==> config.mk <==
export PLATFORM = ihp-sg13g2
export DESIGN_NAME = mcu_playlist
export DESIGN_NICKNAME = d
export VERILOG_FILES = /design/src/rtl/mcu_playlist.sv
export SDC_FILE = /design/constraint.sdc
export NUM_CORES = 1
export LEC_CHECK = 0
export BUFFER_PORTS_ARGS = -buffer_cell sg13g2_buf_2
export CAP_MARGIN = 10
export CORE_MARGIN = 18
export CORE_UTILIZATION = 25
export DETAILED_ROUTE_END_ITERATION = 10
export PLACE_DENSITY = 0.52
export SLEW_MARGIN = 20
export SYNTH_ARGS = -nofsm -noshare
export SYNTH_HDL_FRONTEND = slang
export SYNTH_SLANG_ARGS = --single-unit
==> constraint.sdc <==
create_clock -name clk -period 1.1 [get_ports clk]
set_input_delay 0.275 -clock clk [delete_from_list [all_inputs] [get_ports clk]]
set_output_delay 0.275 -clock clk [all_outputs]
set_load 0.005 [all_outputs]
==> src/rtl/mcu_playlist.sv <==
// ---------------------------------------------------------------------------
// mcu_playlist
//
// Playlist control unit. It owns the play/pause state and the current song
// index for a playlist of NUM_SONGS songs. It sits between the one-pulsed
// front-panel buttons and the song reader / note player.
//
// Parameters
//   NUM_SONGS : number of songs in the playlist (>= 2)
//   SONG_W    : song index width, 2^(SONG_W-1) < NUM_SONGS <= 2^SONG_W,
//               SONG_W <= 8 (shuffle candidates come from an 8-bit LFSR)
//
// Ports
//   clk          : single clock, all state changes on its rising edge
//   reset        : asynchronous, active-low reset
//   play_button  : one-cycle pulse, toggles play/pause
//   next_button  : one-cycle pulse, advance to the next song
//   prev_button  : one-cycle pulse, go back one song
//   mode         : playback mode, used combinationally in the same cycle
//                  00 stop-at-end, 01 repeat-all, 10 repeat-one, 11 shuffle
//   song_done    : one-cycle pulse from the player at the end of a song
//   play         : 1 = playing, 0 = paused (registered)
//   reset_player : one-cycle pulse in the first cycle of a new or restarted
//                  song (registered)
//   song         : current song index 0..NUM_SONGS-1 (registered)
// ---------------------------------------------------------------------------
module mcu_playlist #(
  parameter int NUM_SONGS = 4,
  parameter int SONG_W    = 2
) (
  input  logic              clk,
  input  logic              reset,
  input  logic              play_button,
  input  logic              next_button,
  input  logic              prev_button,
  input  logic [1:0]        mode,
  input  logic              song_done,
  output logic              play,
  output logic              reset_player,
  output logic [SONG_W-1:0] song
);

  localparam logic [0:0] PAUSED  = 1'b0;
  localparam logic [0:0] PLAYING = 1'b1;

  localparam logic [1:0] SEQ_STOP   = 2'b00;
  localparam logic [1:0] REPEAT_ALL = 2'b01;
  localparam logic [1:0] REPEAT_ONE = 2'b10;
  localparam logic [1:0] SHUFFLE    = 2'b11;

  localparam logic [SONG_W-1:0] LAST_SONG = SONG_W'(NUM_SONGS - 1);
  localparam logic [SONG_W:0]   NUM_EXT   = (SONG_W + 1)'(NUM_SONGS);
  localparam logic [7:0]        LFSR_SEED = 8'h01;

  function automatic logic [SONG_W-1:0] inc_song(input logic [SONG_W-1:0] s);
    return (s == LAST_SONG) ? '0 : s + SONG_W'(1);
  endfunction

  function automatic logic [SONG_W-1:0] dec_song(input logic [SONG_W-1:0] s);
    return (s == '0) ? LAST_SONG : s - SONG_W'(1);
  endfunction

  // Fold the random candidate into range with a single subtraction (valid
  // because NUM_SONGS is more than half the index space), then bump it off
  // the current song so a shuffle always moves somewhere new.
  function automatic logic [SONG_W-1:0] shuffle_pick(
    input logic [SONG_W-1:0] cur,
    input logic [SONG_W-1:0] rnd
  );
    logic [SONG_W-1:0] c;
    c = rnd;
    if ({1'b0, c} >= NUM_EXT) c = c - NUM_EXT[SONG_W-1:0];
    if (c == cur) c = inc_song(cur);
    return c;
  endfunction

  logic [0:0]        state_p1;
  logic [SONG_W-1:0] song_p1;
  logic              pulse_p1;
  logic [7:0]        lfsr_p1;

  logic [0:0]        state_p0;
  logic [SONG_W-1:0] song_p0;
  logic              pulse_p0;
  logic              lfsr_fb;
  logic [SONG_W-1:0] song_inc;
  logic [SONG_W-1:0] song_dec;
  logic [SONG_W-1:0] song_shuf;

  // ---- stage 0: event arbitration and next-state ----
  assign lfsr_fb   = lfsr_p1[7] ^ lfsr_p1[5] ^ lfsr_p1[4] ^ lfsr_p1[3];
  assign song_inc  = inc_song(song_p1);
  assign song_dec  = dec_song(song_p1);
  assign song_shuf = shuffle_pick(song_p1, lfsr_p1[SONG_W-1:0]);

  // Priority next > prev > song_done > play_button. A lower-priority event
  // in the same cycle is dropped even when the winner has no effect (e.g.
  // song_done while paused).
  always_comb begin
    state_p0 = state_p1;
    song_p0  = song_p1;
    pulse_p0 = 1'b0;
    if (next_button) begin
      song_p0  = (mode == SHUFFLE) ? song_shuf : song_inc;
      pulse_p0 = 1'b1;
    end else if (prev_button) begin
      song_p0  = song_dec;
      pulse_p0 = 1'b1;
    end else if (song_done) begin
      if (state_p1 == PLAYING) begin
        pulse_p0 = 1'b1;
        case (mode)
          SEQ_STOP: begin
            song_p0 = song_inc;
            if (song_p1 == LAST_SONG) state_p0 = PAUSED;
          end
          REPEAT_ALL: song_p0 = song_inc;
          REPEAT_ONE: song_p0 = song_p1;
          default:    song_p0 = song_shuf;
        endcase
      end
    end else if (play_button) begin
      state_p0 = (state_p1 == PLAYING) ? PAUSED : PLAYING;
    end
  end

  // ---- stage 1: registered outputs ----
  always_ff @(posedge clk or negedge reset) begin
    if (!reset) begin
      state_p1 <= PAUSED;
      song_p1  <= '0;
      pulse_p1 <= 1'b0;
      lfsr_p1  <= LFSR_SEED;
    end else begin
      state_p1 <= state_p0;
      song_p1  <= song_p0;
      pulse_p1 <= pulse_p0;
      lfsr_p1  <= {lfsr_p1[6:0], lfsr_fb};
    end
  end

  assign play         = (state_p1 == PLAYING);
  assign reset_player = pulse_p1;
  assign song         = song_p1;

endmodule
==> ihp-sg13g2_excerpts/config.mk <==
# From ihp-sg13g2/config.mk (excerpt)
# A value set with ?= is a default, which the design's own settings replace.
export DONT_USE_CELLS += \
sg13g2_lgcp_1 \
sg13g2_sighold \
sg13g2_slgcp_1 \
sg13g2_dfrbp_2
export IO_PLACER_V ?= Metal2
export IO_PLACER_H ?= Metal3
export MIN_ROUTING_LAYER    ?= Metal2
export MAX_ROUTING_LAYER    ?= Metal5
==> ihp-sg13g2_excerpts/tech.lef <==
# From ihp-sg13g2/lef/sg13g2_tech.lef (excerpt)
LAYER Metal1
  TYPE ROUTING ;
  DIRECTION HORIZONTAL ;
  PITCH 0.42 ;
  WIDTH 0.16 ;
END Metal1
LAYER Metal2
  TYPE ROUTING ;
  DIRECTION VERTICAL ;
  PITCH 0.48 ;
  WIDTH 0.20 ;
END Metal2
LAYER Metal3
  TYPE ROUTING ;
  DIRECTION HORIZONTAL ;
  PITCH 0.42 ;
  WIDTH 0.20 ;
END Metal3
LAYER Metal4
  TYPE ROUTING ;
  DIRECTION VERTICAL ;
  PITCH 0.48 ;
  WIDTH 0.20 ;
END Metal4
LAYER Metal5
  TYPE ROUTING ;
  DIRECTION HORIZONTAL ;
  PITCH 0.42 ;
  WIDTH 0.20 ;
END Metal5
# From ihp-sg13g2/lef/sg13g2_stdcell.lef (excerpt)
SITE CoreSite
  CLASS CORE ;
  SIZE 0.48 BY 3.78 ;
END CoreSite
==> ihp-sg13g2_excerpts/setRC.tcl <==
# From ihp-sg13g2/setRC.tcl (excerpt)
# Resistance in kohm and capacitance in pF, per um of wire. Final timing uses extracted values instead.
set_layer_rc -layer Metal2 -resistance 2.53519E-03 -capacitance 1.69121E-04
set_layer_rc -layer Metal3 -resistance 1.54329E-03 -capacitance 1.82832E-04
set_layer_rc -layer Metal4 -resistance 6.31424E-04 -capacitance 1.66454E-04
set_layer_rc -layer Metal5 -resistance 6.84051E-04 -capacitance 8.57431E-05
set_wire_rc -signal -resistance 2.07259E-03 -capacitance 1.73072E-04
set_wire_rc -clock -resistance 2.48603E-03 -capacitance 1.44812E-04
==> ihp-sg13g2_excerpts/cells.lib <==
/* Parts of the Liberty data used for synthesis and timing (excerpt, values as in the source). It
   holds, for a selection of cell families, the type with the most total area after synthesis (run
   1). It also covers part of the worst setup path after layout (run 1). Some of that path's arcs
   have their delay table, with only the index points near the path's slews and loads. Of an arc's
   conditions, only those that set its delay on the path are kept. The other tables are samples, cut
   to their first index points. Everything else is left out. */
/* ihp-sg13g2/lib/sg13g2_stdcell_typ_1p20V_25C.lib */
library (sg13g2_stdcell_typ_1p20V_25C) {
  delay_model : table_lookup;
  capacitive_load_unit (1,pf);
  leakage_power_unit : "1pW";
  time_unit : "1ns";
  voltage_unit : "1V";
  nom_temperature : 25;
  nom_voltage : 1.2;
  operating_conditions (sg13g2_stdcell_typ_1p20V_25C) {
    process : 1;
    temperature : 25;
    voltage : 1.2;
  }
  lu_table_template (TIMING_DELAY_7x7ds1) {
    variable_1 : input_net_transition;
    variable_2 : total_output_net_capacitance;
  }
  power_lut_template (passive_POWER_7x1ds1) {
    variable_1 : input_transition_time;
  }
  cell (sg13g2_a21oi_1) {
    area : 9.072;
    cell_leakage_power : 114.477;
    pin (Y) {
      direction : "output";
      function : "!((A1*A2)+B1)";
    }
    pin (A1) {
      direction : "input";
      capacitance : 0.00301392;
    }
    pin (A2) {
      direction : "input";
      capacitance : 0.00304949;
    }
    pin (B1) {
      direction : "input";
      capacitance : 0.00287829;
    }
  }
  cell (sg13g2_a22oi_1) {
    area : 10.8486;
    pin (Y) {
      direction : "output";
      function : "!((A1*A2)+(B1*B2))";
      timing () {
        related_pin : "B2";
        timing_sense : negative_unate;
        timing_type : combinational;
        when : "(A1 * !A2)";
        cell_rise (TIMING_DELAY_7x7ds1) {
          index_1 ("0.0186, 0.0966");
          index_2 ("0.001, 0.0234");
          values ( \
            "0.0488768, 0.181292", \
            "0.0767183, 0.216653" \
          );
        }
      }
    }
    pin (A1) {
      direction : "input";
      capacitance : 0.00310361;
    }
    pin (A2) {
      direction : "input";
      capacitance : 0.00309569;
    }
    pin (B1) {
      direction : "input";
      capacitance : 0.00303787;
    }
    pin (B2) {
      direction : "input";
      capacitance : 0.00301539;
    }
  }
  cell (sg13g2_dfrbpq_1) {
    area : 48.9888;
    cell_leakage_power : 510.516;
    pin (Q) {
      direction : "output";
      function : "IQ";
      timing () {
        related_pin : "CLK";
        timing_sense : non_unate;
        timing_type : rising_edge;
        cell_rise (TIMING_DELAY_7x7ds1) {
          index_1 ("0.0186, 0.0966");
          index_2 ("0.001, 0.0234, 0.039");
          values ( \
            "0.156312, 0.221556, 0.264872", \
            "0.193883, 0.259702, 0.303134" \
          );
        }
      }
    }
    pin (CLK) {
      direction : "input";
      capacitance : 0.00276968;
      internal_power () {
        rise_power (passive_POWER_7x1ds1) {
          index_1 ("0.0186, 0.0966");
          values ( \
            "0.0110468, 0.0106605" \
          );
        }
      }
    }
    pin (D) {
      direction : "input";
      capacitance : 0.00141962;
    }
    pin (RESET_B) {
      direction : "input";
      capacitance : 0.00508666;
    }
    ff (IQ,IQN) {
      clear : "RESET_B'";
      clocked_on : "CLK";
      next_state : "D";
    }
  }
  cell (sg13g2_nor2b_1) {
    area : 9.072;
    cell_leakage_power : 130.258;
    pin (Y) {
      direction : "output";
      function : "!(A+!B_N)";
    }
    pin (A) {
      direction : "input";
      capacitance : 0.00292348;
    }
    pin (B_N) {
      direction : "input";
      capacitance : 0.00226593;
    }
  }
  cell (sg13g2_o21ai_1) {
    area : 9.072;
    cell_leakage_power : 126.64;
    pin (Y) {
      direction : "output";
      function : "!((A1+A2)*B1)";
      timing () {
        related_pin : "A2";
        timing_sense : negative_unate;
        timing_type : combinational;
        cell_fall (TIMING_DELAY_7x7ds1) {
          index_1 ("0.0186, 0.0966, 0.174, 0.3294");
          index_2 ("0.001, 0.0234");
          values ( \
            "0.0393224, 0.133673", \
            "0.0625656, 0.168741", \
            "0.0752713, 0.197652", \
            "0.0903018, 0.244209" \
          );
        }
      }
    }
    pin (A1) {
      direction : "input";
      capacitance : 0.00337155;
    }
    pin (A2) {
      direction : "input";
      capacitance : 0.0033406;
    }
    pin (B1) {
      direction : "input";
      capacitance : 0.00320963;
    }
  }
  cell (sg13g2_xnor2_1) {
    area : 14.5152;
    cell_leakage_power : 194.767;
    pin (Y) {
      direction : "output";
      function : "!(A^B)";
    }
    pin (A) {
      direction : "input";
      capacitance : 0.00562179;
    }
    pin (B) {
      direction : "input";
      capacitance : 0.00508831;
    }
  }
  cell (sg13g2_xor2_1) {
    area : 14.5152;
    pin (X) {
      direction : "output";
      function : "(A^B)";
      timing () {
        related_pin : "B";
        timing_sense : positive_unate;
        timing_type : combinational;
        when : "!A";
        cell_rise (TIMING_DELAY_7x7ds1) {
          index_1 ("0.0966, 0.174");
          index_2 ("0.001, 0.0234");
          values ( \
            "0.106176, 0.236836", \
            "0.127468, 0.258204" \
          );
        }
      }
    }
    pin (A) {
      direction : "input";
      capacitance : 0.00574527;
    }
    pin (B) {
      direction : "input";
      capacitance : 0.00513561;
    }
  }
}
# Cells and area after synthesis (run 1), for the excerpt's cell types
# synth_cells_by_type
lib_cell	n	area_um2
dfrbpq_1	12	587.9
a21oi_1	5	45.4
o21ai_1	5	45.4
xnor2_1	3	43.5
xor2_1	2	29.0
nor2b_1	3	27.2
a22oi_1	1	10.8
other types (12)	21	190.5
all cells	52	979.7

# Cell delays on the worst setup path of the routed design (run 1)
# Loads are pin plus wire capacitance. Wire resistance can move a delay away from a plain table lookup.
# layout_path_start
path_type	register -> register
launch_clock_arrival_ns	0.1570
# layout_arcs
lib_cell	pins	edges	wire_delay_in_ns	in_slew_ns	fanout	output_load_pF	cell_delay_ns
dfrbpq_1	CLK to Q	rise to rise	0.0000	0.0584	7	0.0341	0.2703
xor2_1	B to X	rise to rise	0.0007	0.1435	3	0.0132	0.1902
o21ai_1	A2 to Y	rise to fall	0.0001	0.1372	1	0.0042	0.0858
a21oi_1	B1 to Y	fall to rise	0.0000	0.0484	1	0.0048	0.0775
o21ai_1	A2 to Y	rise to fall	0.0000	0.0687	1	0.0049	0.0718
a22oi_1	B2 to Y	fall to rise	0.0000	0.0490	1	0.0026	0.0694
# layout_capture
arrival_ns	0.9229
t_required_ns	1.1355
setup_slack_ns	0.2126

==> run summary, run 1 <==
Metal4 usage -> 0
Post-synthesis cell area -> 980 um2
Clk_skew -> 1.97 ps
Hold Path Class -> flop to flop
Clock power frac -> 0.130
Initial antenna violation count -> 0
Synth top area cells -> dfrbpq_1, a21oi_1, o21ai_1
Slew @ Worst Pin -> 143 ps
Share of layout cells above drive strength 1 -> 0.239
Standby leakage power -> 169 nW
Skew-Pair Late Insertion Delay -> 160 ps
GRT busiest layer -> Metal2
Synth area leader -> dfrbpq_1
Sequential element share of the synthesized area -> 0.600
Register area -> 588 um2
Final std cells w/o fill -> 67
Status -> finished clean
Combinational power share -> 0.190
Synth Flop Type -> dfrbpq_1
Post-synthesis area per instance -> 18.8 um2
Switching share of power -> 0.212
GRT overflow -> 0
Post-synth top area share -> 0.600
Layout area overhead -> 13.7%
Setup TNS -> 0 ps
Finished Core Util -> 0.297
Ys Warns -> 1
Maxcap violations -> 0
Hold-fix buffers, CTS -> 0
Register-to-Register Path Depth -> 5
DRC Markers -> 0
DPL Wire Length -> 1090 um
Hold Fails Final Rpt -> 0
Most frequent cell after synthesis -> dfrbpq_1
Final Setup Violations -> 0
Maximum root-to-sink buffer count -> 2
Detailed Routing Iterations Pass 1 -> 3
Final min period -> 887 ps
Final ANT Viol Nets -> 0
Placed Cells incl. Taps -> 64
Root Driver -> buf_2
Metal2 Track Usage GR -> 0.0507
Worst slew margin -> 0.943
ANT cells -> 0
Final Worst Setup Slack -> 213 ps
Drt wl/cell -> 21.4 um
Starting DRT DRC Count -> 67
CP max FO -> 7
Die Span Y -> 98.6 um
DR vias -> 389
DIE WIDTH -> 98.6 um
Pins over their fanout limit -> 0
Worst setup EP type -> flop
Max frequency -> 1130 MHz
TritonCTS clock tree -> built
H-tree lvl count -> 1
Seq pwr share -> 0.680
IO Port Bufs -> 11
Multi-input logic area -> 370 um2
N_taps -> 0
Fill cells -> 255
Clk pin slew, worst setup/hold paths -> 60 ps
Metal3 Usage GRT -> 0.0443
IO Pins -> 12
TritonCTS Sinks -> 12
Count of unique library cells instantiated by Yosys -> 19
Critical Path AT -> 920 ps
Critical Path Source Type -> flop
Max Slew Vio Count -> 0
Tcrit/Tclk final -> 0.807
Starting Density -> 0.262
Pwr Total -> 0.00101 W
Via count of the first global-routing pass -> 404
First-pass GRT wire length -> 2380 um
Internal power -> 0.000798 W
Cell Rows -> 16
RSZ-0062 raised after global routing -> false
Power Dens Cells -> 909 mW/mm2
NumNets Final -> 77
Peak supply drop -> 0.00155 V
Synthesized instance count -> 52
List of most frequent post-synthesis cells -> dfrbpq_1, a21oi_1, o21ai_1
Detailed-route vias per instance -> 5.81
Setup Crit Path Kind -> flop to flop
Die area -> 0.00972 mm2
Net Switching -> 0.000214 W
Setup bufs post-CTS -> 0
Largest net degree at the start of global routing -> 9
DP Worst Slack -> 75.2 ps
PostCTS Resize Cnt -> 0
GRT Util Overall -> 0.0236
Hold Crit Depth -> 0
GP Congestion -> 0.496
Register bit total from synthesis -> 12
Drt total wl -> 1430 um
Core area -> 0.00374 mm2
TritonCTS Buffers -> 3
Post-Syn Nets -> 60
Critical Path RT -> 1140 ps
cell usage in the layout (no fill, tap or decap):
cell type and instances:
nand3b_1 2, a21oi_1 5, nor3_1 1, nand2_1 3, xor2_1 2, nor2b_2 1
a221oi_1 1, nor2_2 1, o21ai_1 5, and2_1 1, buf_1 1, nor2b_1 3
nand3_1 1, a22oi_1 1, xnor2_1 3, a21o_1 2, buf_2 14, inv_1 4
nand2b_1 1, nor2_1 3, dfrbpq_1 12
kinds of logic after synthesis:
| logic type | count (synthesis) | share of synthesized area |
|---|---|---|
| and+or+nand+nor | 17 | 0.159 |
| AOI/OAI and AO/OA | 14 | 0.144 |
| xor gates and xnor gates | 5 | 0.0741 |
| buffers and inverters | 4 | 0.0222 |
| DFF | 12 | 0.600 |
final cells by class:
type | count | area share
clock buffers | 3 | 0.0244
inverters | 4 | 0.0195
multi-input cells | 36 | 0.332
flip-flops and latches | 12 | 0.528
repair buffers | 12 | 0.0961
metrics by stage:
step	hold slack, ps	area (um2)
floorplan	184	980
global placement	186	1090
detailed placement	184	1090
CTS	197	1110
global route	204	1110
finish	198	1110
critical path, stage by stage (launching register included):
cell and delay, ps:
dfrbpq_1 270, xor2_1 190, o21ai_1 90, a21oi_1 80, o21ai_1 70, a22oi_1 70
path summary, 6_finish.rpt:
| kind | slack [ps] | start | to |
|---|---|---|---|
| worst max-delay path | 210 | song[0]$_DFFE_PN0P_ | song[1]$_DFFE_PN0P_ |
| worst min register to register | 200 | lfsr_p1[2]$_DFF_PN0_ | lfsr_p1[3]$_DFF_PN0_ |
| worst min-delay path | 200 | lfsr_p1[2]$_DFF_PN0_ | lfsr_p1[3]$_DFF_PN0_ |
| min in group asynchronous | 360 | reset | lfsr_p1[3]$_DFF_PN0_ |
| max in group asynchronous | 550 | reset | lfsr_p1[4]$_DFF_PN0_ |
| worst max register to register | 210 | song[0]$_DFFE_PN0P_ | song[1]$_DFFE_PN0P_ |
flip-flops by register name (all words and copies together), names as in the netlist:
name	cells
song	2
play	1
lfsr_p1	8
reset_player	1
layer usage:
metal / share of wire / wire (um)
Metal4: 0.0084 / 12
Metal5: 0 / 0
Metal3: 0.53 / 753
Metal2: 0.47 / 666
power groups by stage:
stage                     logic, W  registers (W)  clock network [W]
after floorplan           0.000118       0.000687                  0
after global placement    0.000195       0.000696                  0
after detailed placement  0.000195       0.000694                  0
after CTS                 0.000193       0.000688           0.000136
after global routing      0.000220       0.000693           0.000149
final                     0.000192       0.000689           0.000131
Power figures use the tool's default switching activity.
==> run 2: changes to the inputs <==
- ABC_AREA: default -> 1
- PLACE_DENSITY: 0.52 -> 0.53
- clock period: 1.1 -> 0.8 ns (I/O delays scaled with it)
==> run 2 against run 1 <==
Against the previous run:
- combinational power grew 57%
- first-iteration DRC count shrank 64%
- global-route usage grew 0.11 points
- die area grew 7.9%
- clock power is 41% higher
- hold slack gained 2.8 ps
- via count rose by 25%
- core utilization is 2.4 points higher
- routed wire length rose by 22%
==> run summary, run 2 <==
H-tree lvl count -> 1 (unchanged)
Pins over their fanout limit -> 0 (unchanged)
Synth Flop Type -> dfrbpq_1
Post-synthesis mux area share -> 0 (unchanged)
Layout area overhead -> 23.2%
Clk_skew -> 3.98 ps (+2.01 ps)
First-pass GRT wire length -> 2830 um (+19%)
Final min period -> 797 ps (-90.3 ps)
GRT overflow -> 0 (unchanged)
CP startpoint -> song[1]$_DFFE_PN0P_
Die Span Y -> 102 um (+3.9%)
Core area -> 0.00423 mm2 (+13%)
NumNets Final -> 108 (+40%)
DPL Wire Length -> 1420 um (+31%)
Final std cells w/o fill -> 98 (+46%)
DP Worst Slack -> -34.8 ps (-110 ps)
Largest family of logic cells by synthesized area -> simple AND/OR/NAND/NOR gates
Drt wl/cell -> 17.9 um (-16%)
DR vias -> 485 (+25%)
Hold Fails Final Rpt -> 0 (unchanged)
Synthesized instance count -> 68 (+31%)
Clk pin slew, worst setup/hold paths -> 60 ps (about the same)
TritonCTS Buffers -> 3 (unchanged)
Starting Density -> 0.261 (-0.000572)
Initial antenna violation count -> 0 (unchanged)
DRC Markers -> 0 (unchanged)
Standby leakage power -> 183 nW (+8.3%)
Status -> finished clean
Root Driver -> buf_2
GRT Util Overall -> 0.0248 (+0.00112)
Worst setup EP type -> flop
Synth area leader -> dfrbpq_1
Drt total wl -> 1750 um (+22%)
IO Port Bufs -> 11 (unchanged)
Post-synthesis compound-gate area fraction -> 0.109 (-0.0359)
Register-to-Register Path Depth -> 8 (+3)
TritonCTS clock tree -> built
Power Dens Cells -> 1010 mW/mm2 (+11%)
Reg-to-reg slack, setup -> 3 ps (-210 ps)
Post-Layout Inst Area -> 0.00136 mm2 (+22%)
Number of flip-flops in the largest register -> 8 (unchanged)
Largest net degree at the start of global routing -> 9 (unchanged)
Largest Register -> lfsr_p1
Hold Path Class -> flop to flop
Via count of the first global-routing pass -> 513 (+27%)
Max frequency -> 1250 MHz (+11%)
Worst slew margin -> 0.932 (-0.0103)
Tcrit/Tclk final -> 0.996 (+0.190)
Simple-gate share of the synthesized area -> 0.240 (+0.0809)
Skew-Pair Late Insertion Delay -> 160 ps (about the same)
Sequential element share of the synthesized area -> 0.533 (-0.0671)
DIE WIDTH -> 102 um (+3.9%)
Post-synthesis cell area -> 0.00110 mm2 (+13%)
Placed Cells incl. Taps -> 94 (+47%)
Starting DRT DRC Count -> 24 (-64%)
Critical Path Source Type -> flop
RSZ-0062 raised after global routing -> true
Final Worst Setup Slack -> 2.91 ps (-210 ps)
Ys Warns -> 1 (unchanged)
Final ANT Viol Nets -> 0 (unchanged)
Peak supply drop -> 0.00492 V (+220%)
Detailed Routing Iterations Pass 1 -> 4 (+1)
Commonest non-fill, non-tap cell in the layout -> buf_2
GP Congestion -> 0.473 (-4.5%)
ANT cells -> 0 (unchanged)
Setup Crit Path Kind -> flop to flop
Crit path to -> song[0]$_DFFE_PN0P_
DP Area -> 0.00131 mm2 (+21%)
Most frequent cells in the layout -> buf_2, buf_1, nand2_2, nand2_1, dfrbpq_1
Count of unique library cells instantiated by Yosys -> 15 (-4)
Worst R2R End -> song[0]$_DFFE_PN0P_
Slew @ Worst Pin -> 169 ps (+25.8 ps)
Share of layout cells above drive strength 1 -> 0.367 (+0.129)
Most frequent cell after synthesis -> dfrbpq_1
Critical Path AT -> 860 ps (-60 ps)
Maximum root-to-sink buffer count -> 2 (unchanged)
N_taps -> 0 (unchanged)
Critical Path RT -> 860 ps (-280 ps)
Xor and xnor area share after synthesis -> 0.0658 (-0.00829)
TritonCTS Sinks -> 12 (unchanged)
Synth top area cells -> dfrbpq_1, nand2_2, nand2_1
FF-to-FF Start -> song[1]$_DFFE_PN0P_
IO Pins -> 12 (unchanged)
CP max FO -> 6 (-1)
Detailed-route vias per instance -> 4.95 (-15%)
Post-synth top area share -> 0.533 (-0.0671)
Register bit total from synthesis -> 12 (unchanged)
Maxcap violations -> 0 (unchanged)
Cell Rows -> 17 (+1)
Final Setup Violations -> 0 (unchanged)
Hold path startpoint -> lfsr_p1[2]$_DFF_PN0_
Die area -> 0.0105 mm2 (+7.9%)
Max Slew Vio Count -> 0 (unchanged)
List of most frequent post-synthesis cells -> dfrbpq_1, nand2_1, nand2_2
Post-synthesis area per instance -> 16.2 um2 (-14%)
Post-Syn Nets -> 76 (+27%)
## run 2: critical path, stage by stage, from the launching register on
cell and delay [ps]:
dfrbpq_2 240, xnor2_1 110, nand2_1 80, nand2_2 50
nand2_2 50, nand2b_2 40, nand2_2 50, nand2_2 30
nand2_2 40
## run 2: layer usage
| layer | global-route usage | up-vias | routed length [um] |
|---|---|---|---|
| Metal1 | - | 282 | - |
| Metal2 | 0.0548 | 203 | 971 |
| Metal3 | 0.0452 | 0 | 780 |
| Metal4 | 0 | 0 | 0 |
| Metal5 | 0 | - | 0 |
## run 2: how the worst min path moves through the flow
stage	endpoint	slack (ps)	cells past startpoint
6_report	lfsr_p1[3]$_DFF_PN0_	200	0
3_3_place_gp	lfsr_p1[7]$_DFF_PN0_	180	0
4_1_cts	lfsr_p1[3]$_DFF_PN0_	200	0
3_5_place_dp	lfsr_p1[3]$_DFF_PN0_	180	0
2_1_floorplan	lfsr_p1[3]$_DFF_PN0_	180	0
5_1_grt	lfsr_p1[3]$_DFF_PN0_	210	0
## run 2: through the flow
| stage | hold slack, ps | setup TNS (ps) | total power, W | util |
|---|---|---|---|---|
| floorplan | 184 | 0 | 0.00105 | - |
| global placement | 185 | -10.2 | 0.00117 | 0.311 |
| detailed placement | 184 | -68.7 | 0.00118 | 0.311 |
| CTS | 202 | -5.73 | 0.00137 | 0.319 |
| global route | 207 | -196 | 0.00144 | 0.322 |
| finish | 201 | 0 | 0.00137 | 0.322 |
## run 2: kinds of logic (layout without fill, tap and decap cells)
family	Yosys count	in the layout
compound gates	12	12
xor+xnor	5	5
buf+inv	9	39
flops	12	12
simple gates	30	30
## run 2: what timing repair did
| item | in CTS | in global routing |
|---|---|---|
| pin swaps | 0 | 3 |
| setup buffers | 0 | 1 |
| hold buffers | 0 | 0 |
| resized for setup | 3 | 2 |
| setup endpoints to repair | 4 | 5 |
## run 2: report_power, final
group / total [W] / internal (W) / switching [W]
Clock: 0.000185 / 0.0000749 / 0.000110
Combinational: 0.000301 / 0.000143 / 0.000157
Sequential: 0.000880 / 0.000848 / 0.0000325
## run 2: area by class of cell
| cell class | count | area [um2] |
|---|---|---|
| repair buffers | 27 | 220 |
| multi-input cells | 47 | 461 |
| flip-flops and latches | 12 | 593 |
| inverters | 9 | 58.1 |
| fillers | 296 | 2870 |
| clock buffers | 3 | 27.2 |
==> run 3: changes to the inputs <==
- GPL_TIMING_DRIVEN: default -> 0
- SLEW_MARGIN: 20 -> default
==> run 3 against run 2 <==
Against the previous run:
- the flow now finishes with violations (negative setup slack)
- final cell count decreased by 8.2%
- non-clock buffer count decreased by 8
- sequential share of layout area increased by 2.1 points
- hold slack improved by 5.4 ps
- total power decreased by 0.80%
- core utilization decreased by 1.5 points
- fmax decreased by 2.4%
- register-to-register slack got worse by 20 ps
- critical path type unchanged
- critical endpoint is now song[1]$_DFFE_PN0P_
- largest power group unchanged
==> run summary, run 3 (same netlist as run 2, synthesis figures left out) <==
Status -> finished, violations left
Maximum root-to-sink buffer count -> 2 (unchanged)
Clk_skew -> 2.21 ps (-1.77 ps)
Final ANT Viol Nets -> 0 (unchanged)
Worst Hold Slack -> 206 ps (+5.42 ps)
ANT cells -> 0 (unchanged)
NumNets Final -> 100 (-7.4%)
CP max FO -> 6 (unchanged)
DRC Markers -> 0 (unchanged)
TritonCTS clock tree -> built
Routed wl Metal3 -> 732 um (-6.2%)
H-tree lvl count -> 1 (unchanged)
Critical Path Source Type -> flop
Die Span Y -> 102 um (unchanged)
Critical Path RT -> 850 ps (about the same)
Commonest non-fill, non-tap cell in the layout -> buf_2
Largest net degree at the start of global routing -> 9 (unchanged)
Starting DRT DRC Count -> 26 (+8.3%)
Skew-Pair Late Insertion Delay -> 160 ps (about the same)
GRT overflow -> 0 (unchanged)
Most frequent cell on the critical path -> o21ai_1
Pins over their fanout limit -> 0 (unchanged)
Clk pin slew, worst setup/hold paths -> 60 ps (about the same)
Core area -> 0.00423 mm2 (unchanged)
Max Slew Vio Count -> 0 (unchanged)
Detailed-route vias per instance -> 5.12 (+3.5%)
Failing checks -> negative setup slack
Maxcap violations -> 0 (unchanged)
Post-Layout Inst Area -> 0.00130 mm2 (-4.5%)
TritonCTS Buffers -> 3 (unchanged)
Hold path startpoint -> lfsr_p1[6]$_DFF_PN0_
Worst slew margin -> 0.917 (-0.0159)
GRT Util Overall -> 0.0253 (+0.000594)
Slowest stage cell, crit path -> dfrbpq_2
Max frequency -> 1220 MHz (-2.4%)
Cell Rows -> 17 (unchanged)
Root Driver -> buf_2
First-pass GRT wire length -> 2760 um (-2.3%)
CP cell instances -> inv_4 > nor2_2 > o21ai_1 > o21ai_1 > nand2_2 > a21oi_2
Buf+Inv Stages, Crit Path -> 1 (+1)
Worst setup EP type -> flop
Layout area overhead -> 17.6%
IO Pins -> 12 (unchanged)
Hold Fails Final Rpt -> 0 (unchanged)
Peak supply drop -> 0.00157 V (-68%)
Via count of the first global-routing pass -> 471 (-8.2%)
N_taps -> 0 (unchanged)
Routed wl Metal4 -> 5 um (+5 um)
DR vias -> 461 (-4.9%)
IO Port Bufs -> 11 (unchanged)
RSZ-0062 raised after global routing -> true
Hold Path Class -> flop to flop
Share of layout cells above drive strength 1 -> 0.367 (-0.000680)
Drt wl/cell -> 18.7 um (+4.5%)
Hold-fix buffers, CTS -> 0 (unchanged)
Fill cells -> 289 (-2.4%)
Hold endpoint -> lfsr_p1[7]$_DFF_PN0_
Register-to-Register Path Depth -> 6 (-2)
Reg-to-reg slack, setup -> -20 ps (-20 ps)
Worst R2R End -> song[1]$_DFFE_PN0P_
CP startpoint -> song[0]$_DFFE_PN0P_
Final Worst Setup Slack -> -16.8 ps (-19.7 ps)
Slew @ Worst Pin -> 209 ps (+39.9 ps)
Final Setup Violations -> 1 (+1)
Top Layer Used -> Metal4
TritonCTS Sinks -> 12 (unchanged)
Initial antenna violation count -> 0 (unchanged)
Setup Crit Path Kind -> flop to flop
Crit-path max cell delay -> 240 ps (about the same)
Family with the most delay on the worst path -> compound AO/OA/AOI/OAI gates
DP Area -> 0.00122 mm2 (-7.3%)
Tcrit/Tclk final -> 1.02 (+0.0246)
WL Metal2 -> 941 um (-3.1%)
Final min period -> 817 ps (+19.7 ps)
GP Congestion -> 0.473 (about the same)
Hold Crit Depth -> 0 (unchanged)
FF-to-FF Start -> song[0]$_DFFE_PN0P_
Die area -> 0.0105 mm2 (unchanged)
Largest Register -> lfsr_p1
Power Dens Cells -> 1040 mW/mm2 (+3.9%)
Starting Density -> 0.261 (unchanged)
Most frequent cells in the layout -> buf_2, nand2_1, dfrbpq_1, nand2_2, buf_1
DPL Wire Length -> 1290 um (-9.3%)
DIE WIDTH -> 102 um (unchanged)
Standby leakage power -> 188 nW (+2.9%)
Detailed Routing Iterations Pass 1 -> 2 (-2)
Drt total wl -> 1680 um (-4.1%)
Critical Path AT -> 870 ps (about the same)
Number of flip-flops in the largest register -> 8 (unchanged)
==> run 3: how the worst max path moves through the flow <==
stage	end	slack, ps	cells after the start
after CTS	song[1]$_DFFE_PN0P_	3	7
after global placement	song[1]$_DFFE_PN0P_	-60	7
after detailed placement	song[1]$_DFFE_PN0P_	-80	5
final	song[1]$_DFFE_PN0P_	-20	6
after floorplan	song[0]$_DFFE_PN0P_	10	8
after global routing	song[1]$_DFFE_PN0P_	-110	6
==> run 3: report_power, final <==
part | switching [W] | internal [W] | total [W]
Combinational | 0.000145 | 0.000135 | 0.000279
Clock | 0.000109 | 0.0000748 | 0.000184
Sequential | 0.0000429 | 0.000848 | 0.000891
Total | 0.000297 | 0.00106 | 0.00135
==> run 3: stage by stage <==
stage	total power (W)	instances	setup TNS (ps)	utilization	setup WS (ps)
after floorplan	0.00105	68	0	-	10.4
after global placement	0.00113	79	-116	0.285	-61.8
after detailed placement	0.00114	81	-154	0.288	-84.6
after CTS	0.00135	88	0	0.303	2.64
after global routing	0.00143	90	-222	0.307	-107
final	0.00135	90	-16.8	0.307	-16.8
==> run 3: cell type report <==
class                   count  area [um2]  share of cell area
flip-flops and latches     12         593               0.457
multi-input cells          47         457               0.352
repair buffers             19         158               0.122
inverters                   9        61.7              0.0476
clock buffers               3        27.2              0.0210
==> run 3: timing repair <==
| action | 4_1_cts | 5_1_grt |
|---|---|---|
| pin swaps | 1 | 4 |
| setup buffers | 4 | 2 |
| gates resized for setup | 3 | 1 |
| endpoints found under the setup margin | 3 | 3 |
| cloned | 0 | 0 |
==> run 3: metal layers <==
| layer | track usage | up-vias |
|---|---|---|
| Metal1 | - | 266 |
| Metal2 | 0.0613 | 193 |
| Metal3 | 0.0425 | 2 |
| Metal4 | 0 | 0 |
| Metal5 | 0 | - |
